===== src/rtl/riscv_mem_pkg.sv =====
// Shared types and constants for the memory-stage access unit.
package riscv_mem_pkg;

  // funct3 encodings for load/store size; the remaining codes are treated as word
  typedef enum logic [2:0] {
    MEM_LB  = 3'b000,
    MEM_LH  = 3'b001,
    MEM_LW  = 3'b010,
    MEM_LBU = 3'b100,
    MEM_LHU = 3'b101
  } mem_size_e;

  typedef enum logic [1:0] {
    IDLE,
    REQ,
    WAIT_RESP,
    DONE
  } mem_state_e;

  localparam logic [1:0]  RESULTSRC_LOAD = 2'b01;
  localparam logic [31:0] BUS_ERR_DATA   = 32'hDEAD_BEEF;

  // Byte enables for a store of the given size at byte offset off
  function automatic logic [3:0] store_strb(input logic [2:0] size, input logic [1:0] off);
    logic [3:0] strb;
    case (size[1:0])
      2'b00:   strb = 4'b0001 << off;
      2'b01:   strb = 4'b0011 << {off[1], 1'b0};
      default: strb = 4'b1111;
    endcase
    return strb;
  endfunction

endpackage


===== src/rtl/mem_load_align.sv =====
// Load data alignment: selects the addressed byte/half of the raw word and extends it.
module mem_load_align
  import riscv_mem_pkg::*;
(
  input  logic [31:0] rdata,
  input  logic [1:0]  off,
  input  logic [2:0]  size,
  output logic [31:0] result
);

  logic [7:0]  byte_sel;
  logic [15:0] half_sel;

  // Lane select and sign/zero extension
  always_comb begin
    byte_sel = rdata[{off, 3'b000} +: 8];
    half_sel = off[1] ? rdata[31:16] : rdata[15:0];
    case (mem_size_e'(size))
      MEM_LB:  result = {{24{byte_sel[7]}}, byte_sel};
      MEM_LH:  result = {{16{half_sel[15]}}, half_sel};
      MEM_LBU: result = {24'h0, byte_sel};
      MEM_LHU: result = {16'h0, half_sel};
      default: result = rdata;
    endcase
  end

endmodule


===== src/rtl/mem_stage_access.sv =====
// Memory-stage access unit: issues a valid/ready data-memory request for the instruction
// held in EX/MEM, aligns store lanes, returns extended load data and stalls upstream
// until the access completes. Define MEM_MISALIGN_TRAP_EN to reject misaligned half/word
// accesses without issuing a request (adds the MisalignM output).
module mem_stage_access
  import riscv_mem_pkg::*;
#(
  parameter int unsigned DATA_WIDTH     = 32,
  parameter int unsigned TIMEOUT_CYCLES = 255
) (
  input  logic                  clk,
  input  logic                  rst_n,
  input  logic [DATA_WIDTH-1:0] ALUResultM,
  input  logic [DATA_WIDTH-1:0] WriteDataM,
  input  logic                  MemWriteM,
  input  logic [1:0]            ResultSrcM,
  input  logic [2:0]            MemSizeM,
  output logic                  mem_req_valid,
  input  logic                  mem_req_ready,
  output logic [DATA_WIDTH-1:0] mem_addr,
  output logic                  mem_we,
  output logic [DATA_WIDTH-1:0] mem_wdata,
  output logic [3:0]            mem_wstrb,
  input  logic                  mem_resp_valid,
  input  logic [DATA_WIDTH-1:0] mem_rdata,
  output logic [DATA_WIDTH-1:0] ReadDataM,
  output logic                  StallM,
`ifdef MEM_MISALIGN_TRAP_EN
  output logic                  MisalignM,
`endif
  output logic                  BusErrM
);

  localparam int unsigned CntW = $clog2(TIMEOUT_CYCLES + 1);

  mem_state_e      state_q;
  logic [CntW-1:0] cnt_q;
  logic [31:0]     addr_q, wdata_q, rdata_q;
  logic [3:0]      wstrb_q;
  logic            we_q, bus_err_q;
  logic [1:0]      off_q;
  logic [2:0]      size_q;

  logic        access;
  logic        timeout;
  logic [31:0] lane_wdata;
  logic [3:0]  lane_wstrb;
  logic [31:0] load_result;

`ifdef MEM_MISALIGN_TRAP_EN
  logic misaligned;
  logic misalign_q;

  // Half at odd address, or any word access not on a 4-byte boundary
  always_comb begin
    misaligned = (MemSizeM[1:0] == 2'b01 && ALUResultM[0]) ||
                 (MemSizeM[1] && ALUResultM[1:0] != 2'b00);
  end

  assign MisalignM = misalign_q;
`endif

  // Access decode, store lane replication and timeout detection
  always_comb begin
    access     = MemWriteM | (ResultSrcM == RESULTSRC_LOAD);
    timeout    = (cnt_q == CntW'(TIMEOUT_CYCLES - 1));
    lane_wstrb = store_strb(MemSizeM, ALUResultM[1:0]);
    case (MemSizeM[1:0])
      2'b00:   lane_wdata = {4{WriteDataM[7:0]}};
      2'b01:   lane_wdata = {2{WriteDataM[15:0]}};
      default: lane_wdata = WriteDataM;
    endcase
  end

  mem_load_align u_load_align (
    .rdata  (mem_rdata),
    .off    (off_q),
    .size   (size_q),
    .result (load_result)
  );

  // Access FSM with timeout counter and registered request/result outputs
  always_ff @(posedge clk or negedge rst_n) begin
    if (!rst_n) begin
      state_q   <= IDLE;
      cnt_q     <= '0;
      addr_q    <= '0;
      wdata_q   <= '0;
      wstrb_q   <= '0;
      we_q      <= 1'b0;
      off_q     <= '0;
      size_q    <= '0;
      rdata_q   <= '0;
      bus_err_q <= 1'b0;
`ifdef MEM_MISALIGN_TRAP_EN
      misalign_q <= 1'b0;
`endif
    end else begin
      bus_err_q <= 1'b0;
`ifdef MEM_MISALIGN_TRAP_EN
      misalign_q <= 1'b0;
`endif
      case (state_q)
        IDLE: begin
          cnt_q <= '0;
          if (access) begin
            // Capture the request so it stays stable for the whole handshake
            addr_q  <= {ALUResultM[31:2], 2'b00};
            wdata_q <= lane_wdata;
            wstrb_q <= lane_wstrb;
            we_q    <= MemWriteM;
            off_q   <= ALUResultM[1:0];
            size_q  <= MemSizeM;
`ifdef MEM_MISALIGN_TRAP_EN
            if (misaligned) begin
              misalign_q <= 1'b1;
              state_q    <= DONE;
            end else begin
              state_q <= REQ;
            end
`else
            state_q <= REQ;
`endif
          end
        end
        REQ: begin
          if (mem_req_ready) begin
            cnt_q   <= '0;
            state_q <= we_q ? DONE : WAIT_RESP;
          end else if (timeout) begin
            cnt_q     <= '0;
            bus_err_q <= 1'b1;
            if (!we_q) rdata_q <= BUS_ERR_DATA;
            state_q   <= DONE;
          end else begin
            cnt_q <= cnt_q + 1'b1;
          end
        end
        WAIT_RESP: begin
          if (mem_resp_valid) begin
            cnt_q   <= '0;
            rdata_q <= load_result;
            state_q <= DONE;
          end else if (timeout) begin
            cnt_q     <= '0;
            bus_err_q <= 1'b1;
            rdata_q   <= BUS_ERR_DATA;
            state_q   <= DONE;
          end else begin
            cnt_q <= cnt_q + 1'b1;
          end
        end
        default: begin
          cnt_q   <= '0;
          state_q <= IDLE;
        end
      endcase
    end
  end

  assign mem_req_valid = (state_q == REQ);
  assign mem_addr      = addr_q;
  assign mem_we        = we_q;
  assign mem_wdata     = wdata_q;
  assign mem_wstrb     = wstrb_q;
  assign ReadDataM     = rdata_q;
  assign BusErrM       = bus_err_q;
  // Gated by rst_n so upstream is never frozen while the unit is held in reset
  assign StallM        = rst_n & access & (state_q != DONE);

endmodule

===== config.mk =====
export PLATFORM = ihp-sg13g2
export DESIGN_NAME = mem_stage_access
export DESIGN_NICKNAME = d
export VERILOG_FILES = /design/src/rtl/riscv_mem_pkg.sv /design/src/rtl/mem_load_align.sv /design/src/rtl/mem_stage_access.sv
export SDC_FILE = /design/constraint.sdc
export NUM_CORES = 1
export LEC_CHECK = 0
export BUFFER_PORTS_ARGS = -buffer_cell sg13g2_buf_2
export CAP_MARGIN = 20
export CORE_ASPECT_RATIO = 1.75
export CORE_MARGIN = 20
export CORE_UTILIZATION = 46
export CTS_BUF_LIST = sg13g2_buf_16
export DETAILED_ROUTE_END_ITERATION = 10
export PLACE_DENSITY_LB_ADDON = 0.3
export SLEW_MARGIN = 40
export SYNTH_ARGS = -nofsm -noshare
export SYNTH_HDL_FRONTEND = slang
export SYNTH_SLANG_ARGS = --single-unit

===== constraint.sdc =====
create_clock -name clk -period 1 [get_ports clk]
set_input_delay 0.2 -clock clk [delete_from_list [all_inputs] [get_ports clk]]
set_output_delay 0.2 -clock clk [all_outputs]
set_load 0.05 [all_outputs]

# ---- After elaboration in Yosys (flattened, before gate mapping)
# Index checks and enable logic that the tools add are counted.
dict set report totals {
  input_bits 106
  wordCells 61
  reg_bits 115
  out_inout_bits 104
}
dict set report classes {
  muxes 24
  n_shift 3
  bitwise_logic 3
  reduce_logical 6
  n_eq_ne 14
  n_addsub 1
}
# cell count
set ops {}
lappend ops {{32-bit 2-to-1 mux} 5}
lappend ops {{32-bit case mux with 2 select lines} 2}
lappend ops {{32-bit case mux with 4 select lines} 1}
lappend ops {{32-bit by 6-bit variable part select with 8-bit output} 1}
lappend ops {{8-bit 2-to-1 mux} 3}
lappend ops {{16-bit 2-to-1 mux} 1}
lappend ops {{8-bit case mux with 2 select lines} 1}
lappend ops {{8-bit by 1-bit adder with 8-bit output, second input constant} 1}
lappend ops {{8-bit equality test, second input constant} 1}
lappend ops {{2-bit 2-to-1 mux} 4}
lappend ops {{2-bit != test, second input constant} 4}
lappend ops {{4-bit case mux with 2 select lines} 1}
lappend ops {{2-bit by 1-bit equality test with 1-bit output, second input constant} 3}
lappend ops {{3-bit equality test, second input constant} 2}
lappend ops {{2-bit case mux with 3 select lines} 1}
lappend ops {{5-bit AND reduction} 1}
lappend ops {{2-bit zero test} 2}
lappend ops {{1-bit 2-to-1 mux} 4}
lappend ops {{1-bit by 2-bit << shifter with 4-bit output, first input constant} 1}
lappend ops {{2-bit by 2-bit << shifter with 4-bit output, first input constant} 1}
lappend ops {{3-bit by 1-bit equality test with 1-bit output, second input constant} 1}
lappend ops {{3-bit zero test} 1}
lappend ops {{3-bit != test, second input constant} 1}
lappend ops {{1-bit AND} 2}
lappend ops {{6 further kinds} 6}

# ---- Depth between registers and ports, before layout
# Gate-level depths: netlist (run 1).
dict set report depth {
  word_depth 4
  mapped_depth 9
  depth_no_buf 6
}

# ---- Cells and area by module
# Synthesis (run 1) repeated with hierarchy kept, for this count alone.
dict set report hier_totals {
  cells_unflattened 607
  hier_area_um2 10560.9
}
# mod instances seq_area_each_um2 cells_each area_per_inst_um2
set modules_own_cells {}
lappend modules_own_cells {mem_stage_access 1 5633.7 480 9344.0}
lappend modules_own_cells {mem_load_align 1 0.0 127 1216.9}

# ---- Worst setup path before layout (run 1)
# No wires, ideal clock.
dict set report synth_path {
  path_type {reg-to-reg}
  from {register cnt_q[5]}
  to {register rdata_q[17] (netlist: ReadDataM[17])}
  setup_ps 126
  path_stages_with_launch 9
  slack_ps -58
  t_arrival_ps 932
  period_less_slack_ps 1058
  t_required_ps 874
  n_path_buf 3
  path_cell_list {dfrbpq_1 -> and4_1 -> nand4_1 -> buf_4 -> a22oi_1 -> buf_8 -> buf_16 -> nand2b_1 -> o21ai_1}
}
dict set report synth_between {
  elab_chain_cells 3
  elab_cells_between_ends 4
  cone_classes {3 x eq/ne; 1 x reduce/logical}
}
# item line
set synth_lines {}
lappend synth_lines {{start: declaration} mem_stage_access.sv:37} ;# logic [CntW-1:0] cnt_q;
lappend synth_lines {{start signal: assignment} mem_stage_access.sv:136} ;# cnt_q <= cnt_q + 1'b1;
lappend synth_lines {{start signal: assignment} mem_stage_access.sv:150} ;# cnt_q <= cnt_q + 1'b1;
lappend synth_lines {{8-bit equality test *} mem_stage_access.sv:66} ;# timeout = (cnt_q == CntW'(TIMEOUT_CYCLES - 1));
lappend synth_lines {{3-bit != test (no line) or 2-bit by 1-bit != test with 1-bit output (tied branches)} n/a}
lappend synth_lines {{5-bit AND reduction (no line) *} n/a}
lappend synth_lines {{end signal: assignment} mem_stage_access.sv:142} ;# rdata_q <= load_result;
lappend synth_lines {{end: declaration} mem_stage_access.sv:38} ;# logic [31:0] addr_q, wdata_q, rdata_q;
# Every way passes the cells marked *; elsewhere a longest branch is shown, timed or not.
# A chain may end at the register's enable or synchronous reset.

# ---- Worst setup path in the final report (run 1)
dict set report layout_path {
  from {register cnt_q[5]}
  to {register rdata_q[24] (netlist: ReadDataM[24])}
}
# The elaborated chain is that of the path after synthesis.

==> results by stage, run 1 <==
Timing:
- The normalized max-slew margin is around nine tenths.
- The count of endpoints failing hold in the final timing report was 0.
- The max-fanout violation count came to 1.
- The total negative slack is -3.73 ns.
- The number of slew-limit violations in the final report is 0.
- Setup repair after global routing could not meet its margin everywhere.
- The highest attainable clock frequency is about 890 MHz.
- Across all setup checks in the final design, the least slack found is -0.122 ns.
- The total of endpoints with negative setup slack in the final report is 62.
- The worst hold margin is around 0.11 ns.
- For the pin with the worst max-slew slack, the measured transition is between 0.2 and 0.3 ns.
- In the finished design, the share of the clock period the worst path needs comes to 112%.
- The minimum period implied by the final worst setup slack is between 1 and 1.5 ns.
- Between clock sinks in the finished design, the worst skew comes to between 0.007 and 0.008 ns.

Logic synthesis:
- The cell type with the highest aggregate area in the netlist is dfrbpq_1.
- For this run, the number of Yosys warnings is 1.
- The post-synthesis instance total is 540.
- The post-synthesis sequential area ratio is between 50% and 60%.
- The post-synthesis instance area is slightly below 10000 um2.
- For this run, the leading register cell type out of synthesis is dfrbpq_1.
- The area share of the largest cell type after synthesis is between 50 and 60%.
- In this run the mean area of a mapped cell was between 15 and 20 um2.
- Ranked by total cell area, the synthesized netlist is headed by dfrbpq_1 (57%), mux2_1 (8.0%), a21oi_1 (5.7%), o21ai_1 (4.6%), nor2_1 (3.9%).
- The most common cell in the netlist is dfrbpq_1.
- Ranked by instance count, the synthesized netlist is headed by dfrbpq_1 (115), a21oi_1 (63), nor2_1 (54), nand2_1 (51), o21ai_1 (50).
- The number of synthesized register bits is about 120.
- The number of distinct library cells after synthesis is 29.

Drt:
- For this run, design rule violations remaining after detail routing come to 0.
- The number of nets with antenna violations after detailed routing is 0.
- The final routed wire length divided by cell count is roughly 33 um.
- The detailed router placed 5603 vias in this run.
- For this block, the initial DRC count from the detailed router was around 350.
- The first-pass iteration count of the detailed router is 4.
- The via density per instance is ~6.1.
- The routed design has around 30000 um of wire.

Finish:
- The net count of the finished layout is slightly above 1000.
- Once layout is done, the placed cells without fillers occupy between 15000 and 20000 um2.
- The signed area change from the synthesized netlist to the final layout is 65.1%.
- The post-route netlist has about 44% of its cells at a drive strength greater than 1.
- The total inserted antenna cells is 0.

Power:
- Net switching is roughly 31% of the power.
- The leakage power is about 490 nW.
- Combinational cells account for 36.8% of the total power.
- The sequential fraction of design power is 32.2%.
- The switching power is around 0.0095 W.
- The areal power density over the cells is about 1900 nW/um2.
- IR analysis of the VDD net gives a maximum drop of between 15000 and 20000 uV.
- Of the total power, the clock network draws around 31%.
- The internal power of the cells totals approximately 0.021 W.

Global route:
- The initial antenna violation count is 0.
- For this run, the total global-route usage over all layers was measured as between 10% and 20%.
- After global routing the overflow that remains totals 0.
- The number of global-route vias before repair is approximately 5500.
- The first-pass GRT wire length is 41500 um.
- Entering global routing, the biggest net connects 17 pins.

Outcome:
- The flow ran to the end, but the final reports show violations.
- The checks that failed: fanout limit, setup timing.

CTS:
- After clock tree synthesis, the clock-pin slew on the worst setup and hold paths is around 0.020 ns.
- The maximum count of clock buffers along a single path is 3.
- The later pin in the worst-skew pair is clocked with a latency of 0.29 ns.
- The clock tree from TritonCTS is built.
- In this run, CTS created clock tree buffers numbering 49.
- The tree is rooted in a buf_16.
- The H-tree was split into 5 levels.
- For this design, the sink count on the clock tree is roughly 120.

Floorplanning:
- The die is 151 um wide.
- After floorplanning, the core was sized to cover 21000 um2.
- In this run the core area contains 50 standard-cell rows.
- The count of pins on the block boundary is 210.
- The overall die area is 35400 um2.
- The floorplan step set the die height to about 230 um.
- The tap cell count is 0.
- The initial standard-cell utilization of the core is ~47%.

Setup path:
- The required time at the endpoint of the critical path is between 1 and 1.5 ns.
- STA classifies the critical path startpoint as a flop.
- The maximum fanout along the worst path is 8.
- The depth of the worst register-to-register path is 7.
- In this design, the stage delay of the slowest critical-path cell is ~0.18 ns.
- Data arrives at the worst endpoint at 1.28 ns.
- STA classifies the critical path endpoint as a flop.
- The highest-delay cell along the critical path is dfrbpq_1.
- Traced cell by cell, the critical path runs through and4_1 -> nand4_1 -> a22oi_1 -> buf_8 -> buf_16 -> nand2b_1 -> o21ai_1.
- The critical path is of the flop to flop type.

Worst hold path:
- The depth of the worst hold-timing path is 3.
- The class of the worst hold path is input port to flop.

Placement:
- The number of buffers added on ports is just over 200.
- Prior to clock tree synthesis, the placed netlist has a worst setup slack of -0.218 ns.
- The placement-stage cell area is roughly 13000 um2.
- Detailed placement ended at an HPWL of roughly 22000 um.
- The congestion estimate from routability-driven global placement came to just over 0.6.

Flow run:
- Across the run, the number of max-cap violations was 0.
==> final timing paths <==
path	slack, ns	end	startpoint
max	-0.12	ReadDataM[24]	cnt_q[5]
min	0.11	ReadDataM[16]	mem_rdata[16]
max reg2reg	-0.12	ReadDataM[24]	cnt_q[5]
min reg2reg	0.28	mem_wdata[21]	mem_wdata[21]
max in group asynchronous	0.43	mem_wdata[14]	rst_n
min in group asynchronous	0.21	ReadDataM[2]	rst_n
==> stage by stage <==
stage | cells | power, W | util [%]
3_3_place_gp | 829 | 0.0186 | 60.9
4_1_cts | 906 | 0.0290 | 73.9
3_5_place_dp | 831 | 0.0188 | 61.0
6_report | 922 | 0.0305 | 78.4
5_1_grt | 922 | 0.0315 | 78.4
2_1_floorplan | 541 | 0.0154 | -
==> cell families (layout without fill, tap and decap cells) <==
group	count (synthesis)	after routing	synth area share (%)
flip-flops	115	115	56.7
multiplexers	44	44	8.03
AND/OR/NAND/NOR	180	180	14.7
AO/OA/AOI/OAI	141	141	14.1
buffers and inverters	52	433	5.44
XOR/XNOR	7	7	1.02
other	1	2	0.0730
==> area by class of cell <==
class,count,area (um2)
fill,723,4530
multi-input combinational,372,4000
clock buffer,49,2220
clock inverter,13,70.8
sequential,115,5640
inverter,12,81.6
timing repair buffer,359,4390
tie,2,14.5
==> routing by layer <==
layer | GRT usage, % | wire length, um
Metal5 | 0 | 9
Metal3 | 15.1 | 12100
Metal4 | 0.978 | 1760
Metal2 | 28.7 | 16300
==> power groups by stage <==
stage               logic (W)  registers (W)  clock network, W
finish                 0.0112        0.00981           0.00944
detailed placement    0.00914        0.00970                 0
global route           0.0118        0.00998           0.00972
CTS                   0.00976        0.00977           0.00942
global placement      0.00893        0.00967                 0
floorplan             0.00303         0.0124                 0
==> repair_timing <==
item	in CTS	in global routing
gates resized for setup	56	93
gates cloned	0	0
setup buffers	13	17
hold buffers	0	0
setup endpoints to repair	60	89
pin swaps	25	39
==> sequential cells by signal, indices dropped and copies added (netlist names), 2 cells and up <==
signal	count
off_q	2
mem_addr	30
mem_wdata	32
cnt_q	8
ReadDataM	32
state_q	2
mem_wstrb	4
size_q	3
==> worst max-delay path, delay by kind of cell (launching register included) <==
kind | cells | cell delay [ns]
AOI/OAI and AO/OA | 2 | 0.22
DFF | 1 | 0.18
and+or+nand+nor | 3 | 0.38
buffers and inverters | 2 | 0.22
==> cells in the final DEF (no fill, tap or decap) <==
master    synthesis  layout
a21o_1            8       8
a21oi_1          63      57
a21oi_2           1       7
a221oi_1         15      15
a22oi_1           4       4
and2_1            1       1
and4_1            1       1
buf_1            15      69
buf_16            1      73
buf_2            15     236
buf_4             3       5
buf_8             6      25
dfrbpq_1        115     110
dfrbpq_2          0       5
inv_1            12      22
inv_4             0       3
mux2_1           44      44
nand2_1          51      36
nand2_2           2      17
nand2b_1         24      23
nand2b_2          0       1
nand3_1           8       8
nand4_1           2       2
nor2_1           54      22
nor2_2            0      32
nor2b_1          31      28
nor2b_2           0       3
nor3_1            3       1
nor3_2            0       2
o21ai_1          50      50
or2_1             2       2
or3_2             1       1
tielo             1       2
xnor2_1           4       4
xor2_1            3       3
(Power assumes the default switching activity.)
==> run 2, diff against run 1 <==
- CORE_UTILIZATION: 46 -> 43
==> run 2 against run 1 <==
Against the previous run:
- the flow still finishes with violations (fanout limit, setup timing)
- sequential share of layout area is 0.20 points higher
- final cell count is 0.76% lower
- sequential cell count stayed put
- power is 1.5% lower
- first-iteration DRC count is 0.29% higher
==> results by stage, run 2 (synthesis gave the netlist of run 1 again) <==
Outcome:
- Outcome: complete, but fails checks (unchanged).
- Violations in the final reports: fanout limit, setup timing (unchanged).

Power:
- The sequential fraction of design power is 32.6% (was 32.2%).
- The fraction of power spent switching nets is 30.7% (was 31.2%).
- The peak supply drop came to 32000 uV (was 18800 uV).
- The switching power came to 0.00920 W (was 0.00950 W).
- The internal power summed over all cells is 0.0208 W (was 0.0210 W).
- The proportion of power drawn by combinational gates is 36.2% (was 36.8%).
- The leakage power came to 579 nW (was 491 nW).
- The part of the total power dissipated in the clock network is 31.1% (was 31.0%).
- The areal power density over the cells is 1840 nW/um2 (was 1850 nW/um2).

Timing:
- Unrepaired setup endpoints after global routing: yes (unchanged).
- The smallest setup slack after layout was -0.125 ns (was -0.122 ns).
- The normalized max-slew margin is 90.0% (was 88.8%).
- The minimum period implied by the final worst setup slack was 1.12 ns (about the same).
- The total of endpoints with negative setup slack in the final report is 103 (was 62).
- The highest attainable clock frequency is 889 MHz (was 891 MHz).
- The slew at the pin with the worst max-slew slack came to 0.251 ns (was 0.282 ns).
- The fraction of the cycle the final worst path needs was 112% (about the same).
- The worst hold margin was 0.115 ns (was 0.110 ns).
- The final worst clock skew is 0.00585 ns (was 0.00787 ns).
- The total negative slack came to -5.01 ns (was -3.73 ns).
- The max-fanout violation count is 1 (unchanged).
- The count of endpoints failing hold in the final timing report is 0 (unchanged).
- The number of slew-limit violations in the final report came to 0 (unchanged).

Setup path:
- The register-to-register path setup slack is -0.12 ns (about the same).
- The highest-delay cell along the critical path is dfrbpq_2 (was dfrbpq_1).
- The delay of the slowest cell on the worst path is 0.20 ns (was 0.18 ns).
- The startpoint-to-endpoint class of the critical path is flop to flop (unchanged).
- The critical path startpoint category is a flop (unchanged).
- The required time at the endpoint of the critical path is 1.14 ns (was 1.16 ns).
- Worst-path cell chain: buf_2 -> nand2b_2 -> o21ai_1 -> a22oi_1 -> buf_8 -> buf_8 -> nand2b_1 -> o21ai_1 (was and4_1 -> nand4_1 -> a22oi_1 -> buf_8 -> buf_16 -> nand2b_1 -> o21ai_1).
- The critical path endpoint category is a flop (unchanged).
- The arrival time of the worst setup path came to 1.27 ns (was 1.28 ns).
- The maximum fanout along the worst path is 8 (unchanged).

Global route:
- The number of global-route vias before repair is 5380 (was 5485).
- The first-pass GRT wire length came to 40600 um (was 41500 um).
- The final global-route overflow total was 0 (unchanged).
- The initial antenna violation count was 0 (unchanged).
- The pin count of the biggest net entering global routing came to 17 (unchanged).
- The aggregate global-route resource usage is 9.96% (was 10.9%).

Drt:
- The via density per instance was 5.88 (was 6.08).
- The final routed wire length divided by cell count came to 30.9 um (was 32.7 um).
- The total wirelength of the detailed-routed design was 28200 um (was 30200 um).
- The via count of the routed design was 5380 (was 5603).
- The total DRC errors in the routed layout came to 0 (unchanged).
- The wire length the detailed router placed on Metal2 is 15600 um (was 16300 um).
- The number of DRC markers in iteration 0 is 348 (was 347).
- The first-pass iteration count of the detailed router is 5 (was 4).
- The number of nets with antenna violations after detailed routing is 0 (unchanged).
- The wire length on Metal4 came to 1360 um (was 1760 um).
- The Metal3 layer wire length in the routed design is 11200 um (was 12100 um).

Finish:
- The signed area change from the synthesized netlist to the final layout is 64.2% (was 65.1%).
- The total inserted antenna cells is 0 (unchanged).
- The post-route cell area was 16300 um2 (was 16400 um2).
- The net count of the finished layout is 1010 (was 1017).
- Leading cell types in the layout, fill and taps excluded: buf_2 (223), dfrbpq_1 (109), buf_1 (73), buf_16 (70), a21oi_1 (59) (was buf_2 (236), dfrbpq_1 (110), buf_16 (73), buf_1 (69), a21oi_1 (57)).
- The layout cell share with drive strength beyond 1 is 43.5% (was 44.5%).
- The post-layout instance count excluding filler cells came to 915 (was 922).
- The most common library cell in the layout ignoring fill and taps was buf_2 (unchanged).

Worst hold path:
- The class of the worst hold path is input port to flop (unchanged).

Placement:
- The placement-stage cell area is 12700 um2 (was 12800 um2).
- The placer's final routability congestion estimate was 0.609 (was 0.604).
- The instance count after placement with tap cells included came to 834 (was 831).
- The placed wire-length estimate is 21900 um (was 21500 um).
- The number of buffers added on ports is 207 (unchanged).

CTS:
- The clock latency at the later pin of the worst-skew pair is 0.28 ns (was 0.29 ns).
- The clock tree from TritonCTS is built (unchanged).
- The number of buffers created by CTS is 49 (unchanged).
- The root cell of the clock tree was buf_16 (unchanged).
- The clock transition at the registers of the reported paths is 0.02 ns (about the same).
- The clock sink total is 115 (unchanged).
- The maximum count of clock buffers along a single path was 3 (unchanged).
- The H-tree depth reported by CTS is 5 (unchanged).

Floorplanning:
- The height of the die is 241 um (was 235 um).
- The count of pins on the block boundary is 210 (unchanged).
- The initial standard-cell utilization of the core is 44.1% (was 47.5%).
- The row count was 52 (was 50).
- The overall die area came to 37400 um2 (was 35400 um2).
- The total core area is 22500 um2 (was 21000 um2).
- The die span in x is 155 um (was 151 um).
- The tap cell count was 0 (unchanged).

Flow run:
- The max-cap violation count is 0 (unchanged).
run 2: worst max-delay path: cells and delay by family (launching register included):
family / cells / cell delay [ns]
AND/OR/NAND/NOR: 2 / 0.20
flip-flops: 1 / 0.20
AO/OA/AOI/OAI: 3 / 0.28
buffers and inverters: 3 / 0.30
run 2: through the flow:
step	util [%]	total power (W)	setup WS (ns)
6_report	72.4	0.0300	-0.125
5_1_grt	72.4	0.0310	-0.185
4_1_cts	69.3	0.0290	-0.0722
3_5_place_dp	56.5	0.0186	-0.278
3_3_place_gp	56.4	0.0184	-0.0549
2_1_floorplan	-	0.0154	-0.0387
run 2: path summary, 6_finish.rpt:
kind                           startpoint            end  cells past startpoint
hold reg to reg             mem_wdata[10]  mem_wdata[10]                      2
max in group asynchronous           rst_n  mem_wdata[13]                      3
hold / removal             ALUResultM[14]   mem_addr[14]                      2
setup reg to reg               state_q[0]  ReadDataM[17]                      8
setup / recovery               state_q[0]  ReadDataM[17]                      8
min in group asynchronous           rst_n     state_q[0]                      1
run 2: routing by layer:
layer	vias up	GRT usage, %	share of wire [%]
Metal2	2462	27.0	55
Metal3	215	13.9	40
Metal4	4	0.465	4.8
Metal1	2699	-	-
Metal5	-	0	0.035
run 2: power by group through the flow:
stage / Clock, W / Combinational, W / Sequential (W)
after global placement: 0 / 0.00871 / 0.00967
after global routing: 0.00963 / 0.0114 / 0.00997
final: 0.00934 / 0.0109 / 0.00979
after detailed placement: 0 / 0.00893 / 0.00972
after CTS: 0.00940 / 0.00981 / 0.00976
after floorplan: 0 / 0.00303 / 0.0124
run 2: timing repair:
| action | CTS | global route |
|---|---|---|
| endpoints found under the setup margin | 103 | 99 |
| resized for setup | 75 | 86 |
| setup buffers | 9 | 12 |
| pin swaps | 25 | 29 |
| hold buffers | 0 | 0 |
| endpoints found under the hold margin | 0 | 0 |
run 2: layout make-up:
| type | count | area (um2) |
|---|---|---|
| clock buffer | 49 | 2220 |
| clock inverter | 13 | 70.8 |
| fill | 934 | 6220 |
| inverter | 12 | 88.9 |
| multi-input combinational | 372 | 3990 |
| sequential | 115 | 5640 |
| tie | 2 | 14.5 |
| timing repair buffer | 352 | 4300 |
==> run 3, diff against run 2 <==
- clock period: 1 -> 1.2 ns (I/O delays scaled with it)
==> run 3 against run 2 <==
Against the previous run:
- the flow still finishes with violations (fanout limit, setup timing)
- register-to-register slack improved by 0.12 ns
- first-iteration DRC count fell by 20%
- hold slack improved by 0.036 ns
- largest power group is now registers
==> results by stage, run 3 (synthesis gave the netlist of run 1 again) <==
Global route:
- The pin count of the biggest net entering global routing was 17 (unchanged).
- The final global-route overflow total is 0 (unchanged).
- The first-pass GRT wire length was 38100 um (was 40600 um).
- The initial antenna violation count is 0 (unchanged).
- The aggregate global-route resource usage is 9.35% (was 9.96%).
- The number of global-route vias before repair is 5089 (was 5380).

Finish:
- The signed area change from the synthesized netlist to the final layout is 46.6% (was 64.2%).
- The post-layout instance count excluding filler cells is 852 (was 915).
- The layout cell share with drive strength beyond 1 is 35.0% (was 43.5%).
- The core utilization of the finished layout came to 64.6% (was 72.4%).
- The net count of the finished layout is 947 (was 1010).
- The most common library cell in the layout ignoring fill and taps was buf_2 (unchanged).
- Leading cell types in the layout, fill and taps excluded: buf_2 (219), dfrbpq_1 (111), a21oi_1 (63), nor2_1 (54), nand2_1 (51) (was buf_2 (223), dfrbpq_1 (109), buf_1 (73), buf_16 (70), a21oi_1 (59)).
- The total inserted antenna cells is 0 (unchanged).

Timing:
- The slew at the pin with the worst max-slew slack is 0.326 ns (was 0.251 ns).
- The normalized max-slew margin was 87.0% (was 90.0%).
- The max-fanout violation count is 1 (unchanged).
- The minimum period implied by the final worst setup slack is 1.20 ns (was 1.12 ns).
- The final worst clock skew is 0.00699 ns (was 0.00585 ns).
- The total of endpoints with negative setup slack in the final report was 1 (was 103).
- The fraction of the cycle the final worst path needs was 100% (was 112%).
- The worst hold margin is 0.151 ns (was 0.115 ns).
- The smallest setup slack after layout is -0.00223 ns (was -0.125 ns).
- The count of endpoints failing hold in the final timing report is 0 (unchanged).
- The total negative slack came to -0.00223 ns (was -5.01 ns).
- The number of slew-limit violations in the final report is 0 (unchanged).
- The highest attainable clock frequency came to 832 MHz (was 889 MHz).

Floorplanning:
- The initial standard-cell utilization of the core is 44.1% (unchanged).
- The row count came to 52 (unchanged).
- The tap cell count is 0 (unchanged).
- The count of pins on the block boundary is 210 (unchanged).
- The overall die area was 37400 um2 (unchanged).
- The die span in x was 155 um (unchanged).
- The total core area was 22500 um2 (unchanged).
- The height of the die is 241 um (unchanged).

Drt:
- The total wirelength of the detailed-routed design was 26000 um (was 28200 um).
- The number of nets with antenna violations after detailed routing is 0 (unchanged).
- The wire length the detailed router placed on Metal2 is 14600 um (was 15600 um).
- The total DRC errors in the routed layout came to 0 (unchanged).
- The Metal3 layer wire length in the routed design is 10500 um (was 11200 um).
- The final routed wire length divided by cell count is 30.5 um (was 30.9 um).
- The via density per instance came to 5.86 (was 5.88).
- The number of DRC markers in iteration 0 is 279 (was 348).
- The via count of the routed design is 4990 (was 5380).
- The first-pass iteration count of the detailed router came to 4 (was 5).
- The wire length on Metal4 is 891 um (was 1360 um).

CTS:
- The clock transition at the registers of the reported paths was 0.02 ns (about the same).
- The maximum count of clock buffers along a single path is 3 (unchanged).
- The clock latency at the later pin of the worst-skew pair was 0.28 ns (about the same).
- The number of buffers inserted for hold repair after clock tree synthesis is 0 (unchanged).
- The clock sink total is 115 (unchanged).
- The H-tree depth reported by CTS is 5 (unchanged).
- The number of buffers created by CTS is 49 (unchanged).
- The root cell of the clock tree is buf_16 (unchanged).
- The clock tree from TritonCTS is built (unchanged).

Power:
- The leakage power is 642 nW (was 579 nW).
- The peak supply drop was 22700 uV (was 32000 uV).
- The areal power density over the cells was 1580 nW/um2 (was 1840 nW/um2).

Placement:
- The placed wire-length estimate is 20900 um (was 21900 um).
- The placer's final routability congestion estimate came to 0.607 (was 0.609).
- The instance count after placement with tap cells included is 788 (was 834).
- The placement-stage worst setup slack was -0.0194 ns (was -0.278 ns).
- The number of buffers added on ports is 207 (unchanged).

Setup path:
- The critical path startpoint category is a flop (unchanged).
- The arrival time of the worst setup path is 1.36 ns (was 1.27 ns).
- Worst-path cell chain: nor2b_1 -> a22oi_1 -> o21ai_1 -> buf_2 -> a221oi_1 -> nor2_1 (was buf_2 -> nand2b_2 -> o21ai_1 -> a22oi_1 -> buf_8 -> buf_8 -> nand2b_1 -> o21ai_1).
- The highest-delay cell along the critical path is nor2b_1 (was dfrbpq_2).
- The maximum fanout along the worst path is 4 (was 8).
- The delay of the slowest cell on the worst path is 0.22 ns (was 0.20 ns).
- The startpoint-to-endpoint class of the critical path is flop to flop (unchanged).
- The required time at the endpoint of the critical path is 1.35 ns (was 1.14 ns).
- The critical path endpoint category is a flop (unchanged).

Flow run:
- The max-cap violation count is 0 (unchanged).

Outcome:
- Violations in the final reports: fanout limit, setup timing (unchanged).
- Outcome: complete, but fails checks (unchanged).

Worst hold path:
- The class of the worst hold path is input port to flop (unchanged).
-- run 3: worst max-delay path: cells and delay by family (launching register included) --
kind                   cells  cell delay, ns
AND/OR/NAND/NOR            2            0.31
buffers and inverters      1            0.14
flip-flops                 1            0.21
AO/OA/AOI/OAI              3            0.42
-- run 3: report_power, final --
part,switching [W],internal (W)
registers,0.000667,0.00745
logic,0.00464,0.00250
clock network,0.00190,0.00593
total,0.00720,0.0159
-- run 3: path summary, 6_finish.rpt --
check	from	endpoint	slack, ns	cells past startpoint
max	off_q[0]	ReadDataM[11]	-0.002	6
min	ALUResultM[14]	mem_addr[14]	0.15	2
max reg2reg	off_q[0]	ReadDataM[11]	-0.002	6
min reg2reg	mem_wdata[27]	mem_wdata[27]	0.28	2
max in group asynchronous	rst_n	cnt_q[3]	0.52	3
min in group asynchronous	rst_n	ReadDataM[17]	0.20	1
-- run 3: metrics by stage --
step / total power (W) / instance area, um2
5_1_grt: 0.0239 / 14600
4_1_cts: 0.0231 / 14500
6_report: 0.0231 / 14600
3_5_place_dp: 0.0152 / 12200
3_3_place_gp: 0.0151 / 12200
2_1_floorplan: 0.0129 / 9950
-- run 3: repair_timing --
| action | 4_1_cts | 5_1_grt |
|---|---|---|
| gates resized for setup | 0 | 11 |
| endpoints found under the setup margin | 0 | 22 |
| setup buffers | 0 | 2 |
-- run 3: layout make-up --
type / count / area, um2
inverters: 12 / 65.3
multi-input cells: 372 / 3770
fillers: 1086 / 7970
clock inverters: 13 / 70.8
clock buffers: 49 / 2220
repair buffers: 289 / 2800
flip-flops and latches: 115 / 5640
tie cells: 2 / 14.5
-- run 3: layer usage --
layer | GRT usage [%] | up-vias | part of all wire, %
Metal4 | 0.208 | 0 | 3.4
Metal3 | 13.1 | 135 | 40
Metal2 | 25.7 | 2295 | 56
Metal1 | - | 2560 | -
Metal5 | 0 | - | 0
